==> src/rtl/jk_bank_arbiter_if.sv <==
// -----------------------------------------------------------------------------
// jk_bank_arbiter_if
//
// Bundles the command bus between two requesters and the JK flop bank.
//
// Parameters
//   N          number of JK flip-flops in the bank
//   IW         flop index width, clog2(N)
//
// Signals
//   req_valid  [1:0]       per-requester command valid (bit r = requester r)
//   req_idx    [2*IW-1:0]  target flop index, requester r owns [IW*r +: IW]
//   req_j      [1:0]       J value per requester
//   req_k      [1:0]       K value per requester
//   req_ready  [1:0]       one-hot grant or zero; accept on valid & ready
//   q          [N-1:0]     bank flop outputs
//   q1         [N-1:0]     complement of q
//   done                   one-cycle pulse after a command has been applied
//   cmd_count  [7:0]       commands applied since reset, wraps at 256
//
// Modports
//   master     requester side (drives the request fields)
//   slave      bank side (drives grant and bank state)
// -----------------------------------------------------------------------------
interface jk_bank_arbiter_if #(
    parameter int N  = 4,
    parameter int IW = 2
);

    logic [1:0]      req_valid;
    logic [2*IW-1:0] req_idx;
    logic [1:0]      req_j;
    logic [1:0]      req_k;
    logic [1:0]      req_ready;
    logic [N-1:0]    q;
    logic [N-1:0]    q1;
    logic            done;
    logic [7:0]      cmd_count;

    modport master (
        output req_valid,
        output req_idx,
        output req_j,
        output req_k,
        input  req_ready,
        input  q,
        input  q1,
        input  done,
        input  cmd_count
    );

    modport slave (
        input  req_valid,
        input  req_idx,
        input  req_j,
        input  req_k,
        output req_ready,
        output q,
        output q1,
        output done,
        output cmd_count
    );

endinterface

==> src/rtl/jk_bank_arbiter.sv <==
// -----------------------------------------------------------------------------
// jk_bank_arbiter
//
// A bank of N JK flip-flops shared by two requesters. In IDLE the two
// requesters are arbitrated combinationally (round robin on contention); the
// winning command is captured and applied to its flop on the following edge,
// which also pulses done and bumps cmd_count. At most one command every two
// cycles.
//
// Parameters
//   N    number of JK flip-flops (default 4)
//   IW   index width, must equal clog2(N) (default 2)
//
// Ports
//   clk  single clock, all state updates on the rising edge
//   rst  synchronous, active-high reset
//   bus  jk_bank_arbiter_if slave modport:
//          req_valid/req_idx/req_j/req_k in, req_ready/q/q1/done/cmd_count out
// -----------------------------------------------------------------------------
module jk_bank_arbiter #(
    parameter int N  = 4,
    parameter int IW = 2
) (
    input  logic             clk,
    input  logic             rst,
    jk_bank_arbiter_if.slave bus
);

    typedef enum logic {
        IDLE = 1'b0,
        EXEC = 1'b1
    } state_t;

    typedef struct packed {
        logic [IW-1:0] idx;
        logic          j;
        logic          k;
    } cmd_t;

    // -------------------------------------------------------------------------
    // State
    // -------------------------------------------------------------------------
    state_t       state;
    cmd_t         cmd;        // command captured at acceptance
    logic         rr_ptr;     // requester favoured when both are valid
    logic [N-1:0] q_reg;
    logic         done_reg;
    logic [7:0]   count_reg;

    // -------------------------------------------------------------------------
    // Arbitration (combinational, only in IDLE and outside reset)
    // -------------------------------------------------------------------------
    logic [1:0] grant;
    logic       winner;
    logic       accept;
    cmd_t       win_cmd;

    always_comb begin
        // NOTE: every output of this block gets a default first, so no path
        // through the case leaves it unassigned and no latch is inferred.
        grant  = 2'b00;
        winner = 1'b0;
        if (!rst && state == IDLE) begin
            case (bus.req_valid)
                2'b01: begin
                    grant  = 2'b01;
                    winner = 1'b0;
                end
                2'b10: begin
                    grant  = 2'b10;
                    winner = 1'b1;
                end
                2'b11: begin
                    winner = rr_ptr;
                    grant  = rr_ptr ? 2'b10 : 2'b01;
                end
                default: begin
                    grant  = 2'b00;
                    winner = 1'b0;
                end
            endcase
        end
    end

    assign accept = |grant;

    // Fields of the winning requester, ready to be captured.
    always_comb begin
        if (winner) begin
            win_cmd.idx = bus.req_idx[2*IW-1:IW];
            win_cmd.j   = bus.req_j[1];
            win_cmd.k   = bus.req_k[1];
        end else begin
            win_cmd.idx = bus.req_idx[IW-1:0];
            win_cmd.j   = bus.req_j[0];
            win_cmd.k   = bus.req_k[0];
        end
    end

    // -------------------------------------------------------------------------
    // Next bank value for the captured command
    // -------------------------------------------------------------------------
    // The per-bit select is a decode against each legal index, so an index
    // at or beyond N (only possible when N is not a power of two) selects
    // nothing and the bank holds.
    logic [N-1:0] sel;
    logic [N-1:0] q_next;

    always_comb begin
        for (int i = 0; i < N; i++) begin
            sel[i]    = (cmd.idx == IW'(i));
            q_next[i] = q_reg[i];
            if (sel[i]) begin
                case ({cmd.j, cmd.k})
                    2'b01:   q_next[i] = 1'b0;
                    2'b10:   q_next[i] = 1'b1;
                    2'b11:   q_next[i] = ~q_reg[i];
                    default: q_next[i] = q_reg[i];
                endcase
            end
        end
    end

    // -------------------------------------------------------------------------
    // FSM and registered outputs
    // -------------------------------------------------------------------------
    // NOTE: all state here uses non-blocking assignments so every register
    // samples pre-edge values, independent of statement order.
    always_ff @(posedge clk) begin
        if (rst) begin
            // A command still in EXEC is dropped: no q change and no done.
            state     <= IDLE;
            cmd       <= '0;
            rr_ptr    <= 1'b0;
            q_reg     <= '0;
            done_reg  <= 1'b0;
            count_reg <= 8'd0;
        end else begin
            done_reg <= 1'b0;
            case (state)
                IDLE: begin
                    if (accept) begin
                        cmd    <= win_cmd;
                        // The requester just served loses the next tie.
                        rr_ptr <= ~winner;
                        state  <= EXEC;
                    end
                end
                EXEC: begin
                    q_reg     <= q_next;
                    done_reg  <= 1'b1;
                    count_reg <= count_reg + 8'd1;   // wraps 255 -> 0
                    state     <= IDLE;
                end
                default: state <= IDLE;
            endcase
        end
    end

    // -------------------------------------------------------------------------
    // Outputs
    // -------------------------------------------------------------------------
    assign bus.req_ready = grant;
    assign bus.q         = q_reg;
    assign bus.q1        = ~q_reg;
    assign bus.done      = done_reg;
    assign bus.cmd_count = count_reg;

endmodule
==> src/flat_wrapper.sv <==
// flat-port wrapper written by rule: the top's interface ports become plain ports
module jk_bank_arbiter_flat 
#(
    parameter int N  = 4,
    parameter int IW = 2
)
  (clk, rst, bus_req_valid, bus_req_idx, bus_req_j, bus_req_k, bus_req_ready, bus_q, bus_q1, bus_done, bus_cmd_count);
  jk_bank_arbiter_if #(.N(N), .IW(IW)) bus_i ();
  input  logic clk;
  input  logic rst;
  input wire logic [$bits(bus_i.req_valid)-1:0] bus_req_valid;
  input wire logic [$bits(bus_i.req_idx)-1:0] bus_req_idx;
  input wire logic [$bits(bus_i.req_j)-1:0] bus_req_j;
  input wire logic [$bits(bus_i.req_k)-1:0] bus_req_k;
  output wire logic [$bits(bus_i.req_ready)-1:0] bus_req_ready;
  output wire logic [$bits(bus_i.q)-1:0] bus_q;
  output wire logic [$bits(bus_i.q1)-1:0] bus_q1;
  output wire logic [$bits(bus_i.done)-1:0] bus_done;
  output wire logic [$bits(bus_i.cmd_count)-1:0] bus_cmd_count;
  assign bus_i.req_valid = bus_req_valid;
  assign bus_i.req_idx = bus_req_idx;
  assign bus_i.req_j = bus_req_j;
  assign bus_i.req_k = bus_req_k;
  assign bus_req_ready = bus_i.req_ready;
  assign bus_q = bus_i.q;
  assign bus_q1 = bus_i.q1;
  assign bus_done = bus_i.done;
  assign bus_cmd_count = bus_i.cmd_count;
  jk_bank_arbiter #(.N(N), .IW(IW)) u_core (.clk(clk), .rst(rst), .bus(bus_i));
endmodule
==> config.mk <==
export PLATFORM = asap7
export DESIGN_NAME = jk_bank_arbiter_flat
export DESIGN_NICKNAME = d
export VERILOG_FILES = /design/src/rtl/jk_bank_arbiter_if.sv /design/src/rtl/jk_bank_arbiter.sv /design/src/flat_wrapper.sv
export SDC_FILE = /design/constraint.sdc
export NUM_CORES = 1
export LEC_CHECK = 0
export BUFFER_PORTS_ARGS = -buffer_cell BUFx4_ASAP7_75t_R
export CORE_MARGIN = 1.5
export CORE_UTILIZATION = 51
export CORNER = BC
export CTS_CLUSTER_SIZE = 40
export DETAILED_ROUTE_END_ITERATION = 7
export PLACE_DENSITY = 0.79
export SETUP_SLACK_MARGIN = 30.0
export SLEW_MARGIN = 10
export SYNTH_ARGS = -nofsm -noshare
export SYNTH_HDL_FRONTEND = slang
export SYNTH_SLANG_ARGS = --single-unit
==> constraint.sdc <==
# times in ps, capacitances in fF
create_clock -name clk -period 210 [get_ports clk]
set_input_delay 21 -clock clk [delete_from_list [all_inputs] [get_ports clk]]
set_output_delay 21 -clock clk [all_outputs]
set_load 10 [all_outputs]
# After elaboration in Yosys (flattened, before gate mapping)
# Cells that the tools add are included.
# op_classes
bitwise_logic	7
n_eq_ne	9
addsub	1
n_mux	13
n_reduce_logical	10
# op_table
operator	n
equality test 2 bit (second input constant)	6
case mux 1 bit (3 select lines)	4
AND reduction 3 bit	4
adder 8 x 1 -> 8 bit (second input constant)	1
equality test 2 x 1 -> 1 bit (second input constant)	3
inverter 1 bit	6
case mux 2 bit (3 select lines)	1
2-to-1 mux 2 bit	2
2-to-1 mux 4 bit	1
inverter 4 bit	1
case mux 1 bit (2 select lines)	2
2-to-1 mux 1 bit	3
nonzero test 3 bit	1
logical NOT 2 bit	1
AND reduction 2 bit	1
OR reduction 2 bit	1
logical AND 1 bit	1
logical NOT 1 bit	1
# totals
register_bits	19
input_bits	12

# Depth between registers and ports, before layout
# Gate-level depths: netlist of run 1.
# logic_depth
depth_word	6
mapped_depth	6
mapped_depth_nobuf	4

# Worst setup path after synthesis of run 1
# No wires, ideal clock.
# synth_path
path_kind	register to register
start	reg u_core.state
end	reg u_core.count_reg[7] (netlist: u_core.bus.cmd_count[7])
setup_slack_ps	45.6
path_stages_with_launch	5
period_less_slack_ps	164.4
required_ps	195.1
n_path_buf	0
setup_time_ps	14.9
arrival_time_ps	149.5
path_cell_list	DFFHQNx1 -> OR4x2 -> OR5x1 -> XNOR2x1 -> AND2x4
# synth_lines
element	line_no	source
from (decl)	jk_bank_arbiter.sv:43	state_t state;
from (signal assigned)	jk_bank_arbiter.sv:132	state <= IDLE;
from (signal assigned)	jk_bank_arbiter.sv:146	state <= EXEC;
from (signal assigned)	jk_bank_arbiter.sv:153	state <= IDLE;
to (signal assigned)	jk_bank_arbiter.sv:152	count_reg <= count_reg + 8'd1;
to (decl)	jk_bank_arbiter.sv:48	logic [7:0] count_reg;

# Final worst setup path of run 1
# layout_path
start	reg u_core.rr_ptr
end	out bus_req_ready[1]
# layout_between
elab_chain_len	3
# layout_rtl
element	line_no	source
from (decl)	jk_bank_arbiter.sv:45	logic rr_ptr;
from (signal assigned)	jk_bank_arbiter.sv:145	rr_ptr <= ~winner;
2-to-1 mux 2 bit	jk_bank_arbiter.sv:75	grant = rr_ptr ? 2'b10 : 2'b01;
case mux 2 bit (3 select lines)	jk_bank_arbiter.sv:64	case (bus.req_valid)
2-to-1 mux 2 bit	jk_bank_arbiter.sv:63	if (!rst && state == IDLE) begin
to (decl)	flat_wrapper.sv:15	output wire logic [$bits(bus_i.req_ready)-1:0] bus_req_ready;
# Every way passes these cells.

==> flow_summary_export.csv, run 1 <==
group,metric,value,unit
run_status,outcome,"finished clean",
placement,place_ws,33.31,ps
detailed_routing,ant_nets,0,
floorplan,rows,18,
timing,fmax,5722,MHz
synth,synth_nets,127,
global_route,grt_util_m4,0.03027,
floorplan,start_util,0.5475,
timing,min_period,174.8,ps
final_layout,drive_above_1_share,0.3878,
placement,gp_congestion,0.4806,
synth,avgSynthCellArea,0.1199,sq um
synth,netlist_area,13.79,sq um
worst_setup_path,cp-start-kind,"flip-flop",
worst_setup_path,cp_slowest_cell,"DFFHQNx1",
worst_setup_path,required,189,ps
worst_setup_path,cp-startpoint,"u_core.rr_ptr",
worst_setup_path,crit_buf_inv,1,
worst_setup_path,path_delay_family,"simple AND/OR/NAND/NOR gates",
final_layout,fill_cells,149,
hold_path,hp-class,"in -> reg",
timing,clock_skew,2.031,ps
global_route,grt_pass1_wl,397,um
timing,setup_ws,35.25,ps
detailed_routing,routed_wl,242,um
synth,synth_seq_area_share,0.4017,
final_layout,largest_reg_flops,8,
synth,yosys.cell_types.count,23,
placement,dp_hpwl,200.5,um
timing,rsz0062_at_grt,"false",
global_route,overflow,0,
global_route,grt_max_degree,16,
synth,synthCells,115,
global_route,gr-max-usage-layer,"M2",
worst_setup_path,path_cells,"NAND2x1, AND4x2, BUFx4f",
floorplan,core-area,25.19,sq um
worst_setup_path,cp-end-kind,"primary output",
detailed_routing,dr.pass1.iters,2,
floorplan,io_pins,31,
cts,numCtsBuffers,3,
cts,cts.sink_count,19,
final_layout,antenna_cells,0,
cts,clk_pin_slew_worst_paths,23,ps
detailed_routing,drtIter0Drc,17,
cts,cts_tree,"done",
timing,relSlewSlack,0.8276,
final_layout,final_common_cell,"BUFx4",
cts,cts_max_level,1,
power,irDropWorstVdd,0.006909,V
cts,clockRootBuffer,"BUFx2",
worst_setup_path,slowest_delay,42,ps
worst_setup_path,reg2reg_from,"u_core.state",
detailed_routing,drc,0,
final_layout,synthToLayoutAreaGrowth,31.39,%
run,drv_cap,0,
worst_setup_path,criticalPathCategory,"reg -> out",
detailed_routing,wl_per_cell,1.322,um
final_layout,nets,160,
timing,drv_slew,0,
worst_setup_path,path_max_fanout,9,
placement,io_buffer_count,30,
cts,cts_hold_buf,0,
detailed_routing,vias_per_cell,5.497,
timing,tns,0,ps
worst_setup_path,cp.arrival,154,ps
synth,ys_ff_latch,19,
floorplan,die_y,8.200,um
power,power.leakage,11.84,nW
floorplan,die_w,8.200,um
power,p_per_area,15390,mW/mm^2
cts,clock_latency,33,ps
global_route,track_usage,0.04500,
cts,clk_path_buf_depth,2,
synth,ys_warn_count,1,
hold_path,holdCritStartpoint,"rst",
timing,period_share,0.8322,
timing,worst_pin_slew,55.17,ps
global_route,grt_pass1_vias,963,
final_layout,most-common-layout-cells,"29 x BUFx4, 22 x INVx1, 18 x DFFHQNx1, 12 x NOR2x1, 9 x AND3x1",
global_route,grtUsagem2,0.09714,
timing,hold_viol,0,
final_layout,fin_util,0.7193,
floorplan,die-area,67.24,sq um
detailed_routing,via_count,1006,
timing,finalSetupViolations,0,
global_route,grt_use_m3,0.07643,
## worst register-to-register path, stage delays in order (launching register included)
cell,delay (ps)
DFFHQNx2,47
BUFx3,18
OR4x2,34
OR5x1,41
XNOR2x1,12
AND2x4,15
## report_power, final
| group | switching, mW | internal [mW] |
|---|---|---|
| logic | 0.0316 | 0.0291 |
| registers | 0.00785 | 0.143 |
| clock network | 0.0415 | 0.0255 |
| total | 0.0809 | 0.198 |
## layer usage
| layer | share of wire | wire length, um | vias up |
|---|---|---|---|
| M1 | - | - | 432 |
| M2 | 0.40 | 97 | 488 |
| M3 | 0.40 | 97 | 72 |
| M4 | 0.14 | 34 | 14 |
| M5 | 0.045 | 11 | 0 |
| M6 | 0 | 0 | 0 |
| M7 | 0 | 0 | - |
## layout make-up
type                    count  area, sq um  share of cell area
repair buffers             34        3.426              0.1891
multi-input cells          67        6.765              0.3733
clock buffers               4       0.2916             0.01609
flip-flops and latches     19        5.555              0.3065
inverters                  23        1.035             0.05712
well taps                  36        1.050             0.05792
## repair_timing
item,4_1_cts,5_1_grt
endpoints found under the setup margin,1,0
setup buffers,3,0
gates resized for setup,3,0
endpoints found under the hold margin,0,0
## Yosys cell counts
master    count  area share
INVx1        22       0.070
DFFHQNx1     19        0.40
NOR2x1       12       0.076
AND3x1        9       0.057
NAND2x1       8       0.051
AO21x1        7       0.044
OR5x1         5       0.042
AOI21x1       4       0.034
BUFx2         4       0.021
OA211x2       4       0.034
OA21x2        4       0.030
AND2x2        3       0.019
BUFx3         2       0.013
OR3x1         2       0.013
XNOR2x1       2       0.025
AND2x4        1       0.011
AND4x1        1      0.0074
INVx3         1      0.0053
OAI21x1       1      0.0085
OR2x4         1      0.0085
OR3x4         1      0.0095
OR4x2         1      0.0085
XOR2x2        1       0.012
## kinds of logic (layout without fill, tap and decap cells)
group | after synthesis | after routing | synth area share
simple gates | 44 | 44 | 0.3023
compound gates | 20 | 20 | 0.1501
buf+inv | 29 | 61 | 0.1089
xor+xnor | 3 | 3 | 0.03700
flops | 19 | 19 | 0.4017
## worst paths after layout
kind	slack, ps	endpoint	cells past startpoint
worst min-delay path	1	u_core.bus.q[1]	2
worst max-delay path	35	bus_req_ready[1]	3
worst max register to register	39	u_core.bus.cmd_count[7]	5
worst min register to register	49	u_core.bus.cmd_count[2]	2
## metrics by stage
stage	area, sq um	std cells	power (mW)	hold WS, ps
after floorplan	13.79	115	0.1997	32.69
after global placement	17.53	176	0.2142	39.26
after detailed placement	17.53	176	0.2147	39.36
after CTS	18.12	183	0.2797	1.358
after global routing	18.12	183	0.2862	0.6960
final	18.12	183	0.2789	1.431
No activity file was read; power rests on OpenSTA's default activity.
==> inputs of run 2 (changes only) <==
--- a/config.mk
+++ b/config.mk
@@ -7,11 +7,11 @@
 export LEC_CHECK = 0
 export BUFFER_PORTS_ARGS = -buffer_cell BUFx4_ASAP7_75t_R
 export CORE_MARGIN = 1.5
-export CORE_UTILIZATION = 51
+export CORE_UTILIZATION = 46
 export CORNER = BC
 export CTS_CLUSTER_SIZE = 40
 export DETAILED_ROUTE_END_ITERATION = 7
-export PLACE_DENSITY = 0.79
+export PLACE_DENSITY = 0.75
 export SETUP_SLACK_MARGIN = 30.0
 export SLEW_MARGIN = 10
 export SYNTH_ARGS = -nofsm -noshare
==> constraint.sdc (replaced) <==
# times in ps, capacitances in fF
create_clock -name clk -period 150 [get_ports clk]
set_input_delay 15 -clock clk [delete_from_list [all_inputs] [get_ports clk]]
set_output_delay 15 -clock clk [all_outputs]
set_load 10 [all_outputs]
==> flow_summary_export.csv, run 2 (synthesized netlist as in run 1, its figures left out) <==
group,metric,value,unit
run_status,outcome,"complete, but fails checks",
run_status,violations,"setup timing",
detailed_routing,dr_wl_m3,183,um
cts,cts.sink_count,19,
final_layout,most-common-layout-cells,"29 x BUFx3, 21 x BUFx6f, 15 x DFFHQNx1, 12 x NOR2x1",
global_route,grt_max_degree,13,
timing,min_period,170.6,ps
worst_setup_path,slowest_delay,42,ps
final_layout,antenna_cells,0,
final_layout,nets,196,
detailed_routing,wl_m2,134,um
detailed_routing,drtIter0Drc,29,
power,power.leakage,20.37,nW
detailed_routing,routed_wl,375,um
detailed_routing,via_count,1285,
placement,gp_congestion,0.4977,
power,pwr-share-clk,0.215,
timing,rsz0062_at_grt,"true",
timing,hold_viol,0,
floorplan,start_util,0.4930,
timing,period_share,1.137,
floorplan,die_w,8.475,um
final_layout,synthToLayoutAreaGrowth,71.56,%
detailed_routing,dr.pass1.iters,2,
worst_setup_path,cp-end-kind,"primary output",
run,drv_cap,0,
power,p_per_area,18630,mW/mm^2
cts,cts_max_level,1,
worst_setup_path,reg2reg_from,"u_core.state",
placement,io_buffer_count,30,
global_route,overflow,0,
timing,setup_ws,-20.56,ps
worst_setup_path,reg2reg_slack,-11,ps
floorplan,die-area,71.83,sq um
detailed_routing,ant_nets,0,
hold_path,holdCritStartpoint,"rst",
final_layout,fin_util,0.8458,
worst_setup_path,path_max_fanout,3,
worst_setup_path,path_cells,"BUFx3, BUFx6f, AND3x1, OA21x2, BUFx6f",
timing,clock_skew,2.081,ps
timing,drv_slew,0,
worst_setup_path,path_delay_family,"buffers and inverters",
timing,fmax,5863,MHz
final_layout,largest_reg_flops,8,
final_layout,finalInstanceArea,23.66,sq um
detailed_routing,dr_wl_m4,43,um
hold_path,worstHoldEndpoint,"u_core.rr_ptr",
global_route,track_usage,0.05724,
cts,clk_pin_slew_worst_paths,23,ps
power,finalPower,0.4409,mW
power,power_frac_seq,0.475,
worst_setup_path,criticalPathCategory,"reg -> out",
worst_setup_path,reg2regPathDepth,8,
power,internal_power,0.3116,mW
floorplan,io_pins,31,
detailed_routing,vias_per_cell,5.814,
worst_setup_path,required,135,ps
detailed_routing,wl_per_cell,1.697,um
hold_path,whs_path_depth,3,
placement,postPlaceCellArea,18.52,sq um
floorplan,die_y,8.475,um
detailed_routing,top_layer,"M5",
detailed_routing,drc,0,
worst_setup_path,cp.arrival,156,ps
timing,worst_pin_slew,54.78,ps
power,swShare,0.2932,
cts,clk_path_buf_depth,2,
placement,place_ws,-6.326,ps
floorplan,core-area,27.98,sq um
global_route,grt_pass1_vias,1203,
cts,clockRootBuffer,"BUFx2",
worst_setup_path,cp_slowest_cell,"DFFHQNx1",
timing,relSlewSlack,0.8288,
hold_path,hp-class,"in -> reg",
worst_setup_path,crit_buf_inv,3,
cts,clock_latency,33,ps
cts,cts_tree,"done",
floorplan,rows,19,
power,netSwitchingPower,0.1293,mW
worst_setup_path,cp-start-kind,"flip-flop",
power,power_frac_comb,0.310,
placement,dp_hpwl,233,um
worst_setup_path,crit_path_frequent_cell,"BUFx6f",
timing,finalSetupViolations,11,
final_layout,drive_above_1_share,0.5956,
cts,numCtsBuffers,3,
global_route,grt_pass1_wl,516,um
power,irDropWorstVdd,0.01287,V
final_layout,final_common_cell,"BUFx3",
worst_setup_path,reg2reg_to,"u_core.bus.q[1]",
==> run 2: cell type report <==
cell class	instances	area, sq um
timing repair buffer	69	8.340
multi-input combinational	68	7.042
sequential	19	5.599
fill	121	4.316
inverter	23	1.283
tap	38	1.108
clock buffer	4	0.2916
==> run 2: power by group through the flow <==
stage	sequential (mW)	clock, mW	combinational (mW)
floorplan	0.220	0	0.0616
global placement	0.216	0	0.0938
detailed placement	0.216	0	0.0952
CTS	0.209	0.0938	0.113
global route	0.210	0.101	0.140
finish	0.209	0.0950	0.137
==> run 2: per-layer routing <==
metal  global-route usage  up-vias
M1                      -      504
M4                0.03110       17
M2                 0.1098      688
M7                      0        -
M6                      0        0
M5                0.01491        0
M3                 0.1221       76
==> run 2: through the flow <==
step / instances / hold slack (ps) / TNS [ps]
finish: 221 / 3.173 / -104.9
global route: 221 / 3.020 / -158.1
CTS: 209 / 2.381 / -46.64
detailed placement: 187 / 34.45 / -32.29
global placement: 187 / 34.22 / -19.06
floorplan: 115 / 26.69 / -31.48
==> run 2: what timing repair did <==
item                                    4_1_cts  5_1_grt
setup buffers                                17       11
pin swaps                                     8       13
cloned                                        0        1
gates resized for setup                      53       22
endpoints found under the setup margin       31       36
hold buffers                                  1        0
hold endpoints to repair                      5        0
==> run 2: tightest hold or removal path: stages <==
cell and delay, ps:
BUFx4 17, INVx3 6, OA21x2 12
==> run 2: worst max-delay path by stage <==
| stage | to | cells after the start | startpoint |
|---|---|---|---|
| 2_1_floorplan | u_core.bus.cmd_count[6] | 4 | u_core.state |
| 3_3_place_gp | u_core.bus.cmd_count[6] | 4 | u_core.bus.cmd_count[0] |
| 3_5_place_dp | u_core.cmd[0] | 5 | u_core.state |
| 4_1_cts | bus_req_ready[0] | 5 | u_core.state |
| 5_1_grt | bus_req_ready[0] | 5 | u_core.state |
| 6_report | bus_req_ready[0] | 5 | u_core.state |
==> inputs of run 3 (changes only) <==
==> constraint.sdc (replaced) <==
# times in ps, capacitances in fF
create_clock -name clk -period 140 [get_ports clk]
set_input_delay 14 -clock clk [delete_from_list [all_inputs] [get_ports clk]]
set_output_delay 14 -clock clk [all_outputs]
set_load 10 [all_outputs]
==> flow_summary_export.csv, run 3 (synthesized netlist as in run 1, its figures left out) <==
group,metric,value,unit
timing,fmax,5863,MHz
worst_setup_path,reg2reg_from,"u_core.state",
worst_setup_path,reg2reg_to,"u_core.rr_ptr",
floorplan,io_pins,31,
worst_setup_path,cp-startpoint,"u_core.state",
final_layout,nets,194,
worst_setup_path,cp-end-kind,"primary output",
worst_setup_path,path_max_fanout,3,
timing,rsz0062_at_grt,"true",
hold_path,hp-class,"in -> reg",
power,p_per_area,20020,mW/mm^2
cts,cts.sink_count,19,
worst_setup_path,path_delay_family,"buffers and inverters",
detailed_routing,dr.pass1.iters,2,
placement,dpl.cell_count,192,
floorplan,die-area,71.83,sq um
worst_setup_path,crit_buf_inv,3,
detailed_routing,wl_per_cell,1.425,um
hold_path,whs_path_depth,3,
placement,dp_hpwl,214.9,um
power,power.leakage,19.52,nW
global_route,track_usage,0.05483,
detailed_routing,routed_wl,312,um
timing,hold_viol,0,
timing,finalSetupViolations,16,
global_route,grt_pass1_wl,505,um
final_layout,final_cells,219,
floorplan,core-area,27.98,sq um
worst_setup_path,slowest_delay,42,ps
detailed_routing,dr_wl_m4,35,um
worst_setup_path,cp-start-kind,"flip-flop",
cts,clockRootBuffer,"BUFx2",
worst_setup_path,reg2regPathDepth,9,
worst_setup_path,crit_path_frequent_cell,"BUFx6f",
detailed_routing,dr_wl_m3,155,um
cts,cts_tree,"done",
placement,io_buffer_count,30,
timing,min_period,170.6,ps
detailed_routing,ant_nets,0,
run_status,outcome,"complete, but fails checks",
run,drv_cap,0,
timing,drv_slew,0,
timing,clock_skew,2.488,ps
detailed_routing,drtIter0Drc,18,
floorplan,rows,19,
placement,gp_congestion,0.4847,
timing,period_share,1.218,
floorplan,die_w,8.475,um
final_layout,fin_util,0.8270,
global_route,grt_max_degree,13,
floorplan,start_util,0.4930,
worst_setup_path,required,126,ps
worst_setup_path,criticalPathCategory,"reg -> out",
timing,relSlewSlack,0.8298,
detailed_routing,via_count,1180,
final_layout,antenna_cells,0,
worst_setup_path,path_cells,"BUFx3, BUFx6f, AND3x1, OA21x2, BUFx6f",
timing,setup_ws,-30.55,ps
detailed_routing,drc,0,
detailed_routing,vias_per_cell,5.388,
power,irDropWorstVdd,0.01054,V
worst_setup_path,cp.arrival,157,ps
final_layout,most-common-layout-cells,"28 x BUFx3, 27 x BUFx6f, 15 x DFFHQNx1, 12 x NOR2x1",
global_route,overflow,0,
timing,worst_pin_slew,54.45,ps
final_layout,final_common_cell,"BUFx3",
placement,postPlaceCellArea,19.09,sq um
final_layout,finalInstanceArea,23.14,sq um
global_route,grt_pass1_vias,1205,
cts,clock_latency,33,ps
floorplan,die_y,8.475,um
worst_setup_path,cp_slowest_cell,"DFFHQNx1",
worst_setup_path,crit_end,"bus_req_ready[0]",
detailed_routing,wl_m2,107,um
cts,numCtsBuffers,3,
final_layout,drive_above_1_share,0.5801,
cts,cts_max_level,1,
final_layout,fill_cells,138,
cts,clk_path_buf_depth,2,
final_layout,largest_reg_flops,8,
cts,clk_pin_slew_worst_paths,24,ps
worst_setup_path,path_depth,5,
worst_setup_path,reg2reg_slack,-23,ps
final_layout,synthToLayoutAreaGrowth,67.76,%
run_status,violations,"setup timing",
[run 3: report_power, final]
| part | leakage (nW) | switching [mW] | internal (mW) | total [mW] |
|---|---|---|---|---|
| Clock | 0.174 | 0.0625 | 0.0383 | 0.101 |
| Sequential | 3.29 | 0.00892 | 0.215 | 0.224 |
| Combinational | 16.1 | 0.0619 | 0.0768 | 0.139 |
| Total | 19.5 | 0.133 | 0.330 | 0.463 |
[run 3: stage by stage]
step	setup TNS (ps)	power (mW)	setup slack [ps]	hold WS, ps
after floorplan	-93.07	0.3028	-21.65	25.69
after global placement	-70.34	0.3392	-12.73	39.42
after detailed placement	-84.14	0.3407	-15.00	39.72
after CTS	-200.2	0.4612	-29.01	1.360
after global routing	-289.5	0.4733	-34.36	1.167
final	-233.6	0.4632	-30.55	1.779
[run 3: layer usage]
metal,part of all wire,track usage
M7,0,0
M5,0.045,0.01789
M6,0,0
M3,0.50,0.1172
M2,0.34,0.1023
M4,0.11,0.02934
[run 3: layout make-up]
cell class	count	area, sq um	area share
tap	38	1.108	0.04789
inverter	23	1.239	0.05356
clock buffer	4	0.2916	0.01260
sequential	19	5.599	0.2420
timing repair buffer	68	8.034	0.3472
multi-input combinational	67	6.867	0.2968
[run 3: timing repair]
| item | in CTS | in global routing |
|---|---|---|
| setup buffers | 22 | 1 |
| resized for setup | 54 | 6 |
| hold buffers | 0 | 0 |
| pin swaps | 3 | 2 |
| setup endpoints to repair | 37 | 37 |
[run 3: worst reg2reg max path, stage delays in order (launching register included)]
cell and delay, ps:
DFFHQNx1 42, BUFx3 17, BUFx6f 13, BUFx3 12
BUFx6f 11, BUFx6f 11, BUFx6f 11, BUFx6f 11
AND3x1 17, OA21x2 15
[run 3: worst min-delay path by stage]
| stage | slack (ps) | startpoint | end |
|---|---|---|---|
| 2_1_floorplan | 26 | bus_req_valid[1] | u_core.rr_ptr |
| 3_3_place_gp | 39 | rst | u_core.rr_ptr |
| 3_5_place_dp | 40 | rst | u_core.rr_ptr |
| 4_1_cts | 1 | rst | u_core.rr_ptr |
| 5_1_grt | 1 | rst | u_core.rr_ptr |
| 6_report | 2 | rst | u_core.rr_ptr |
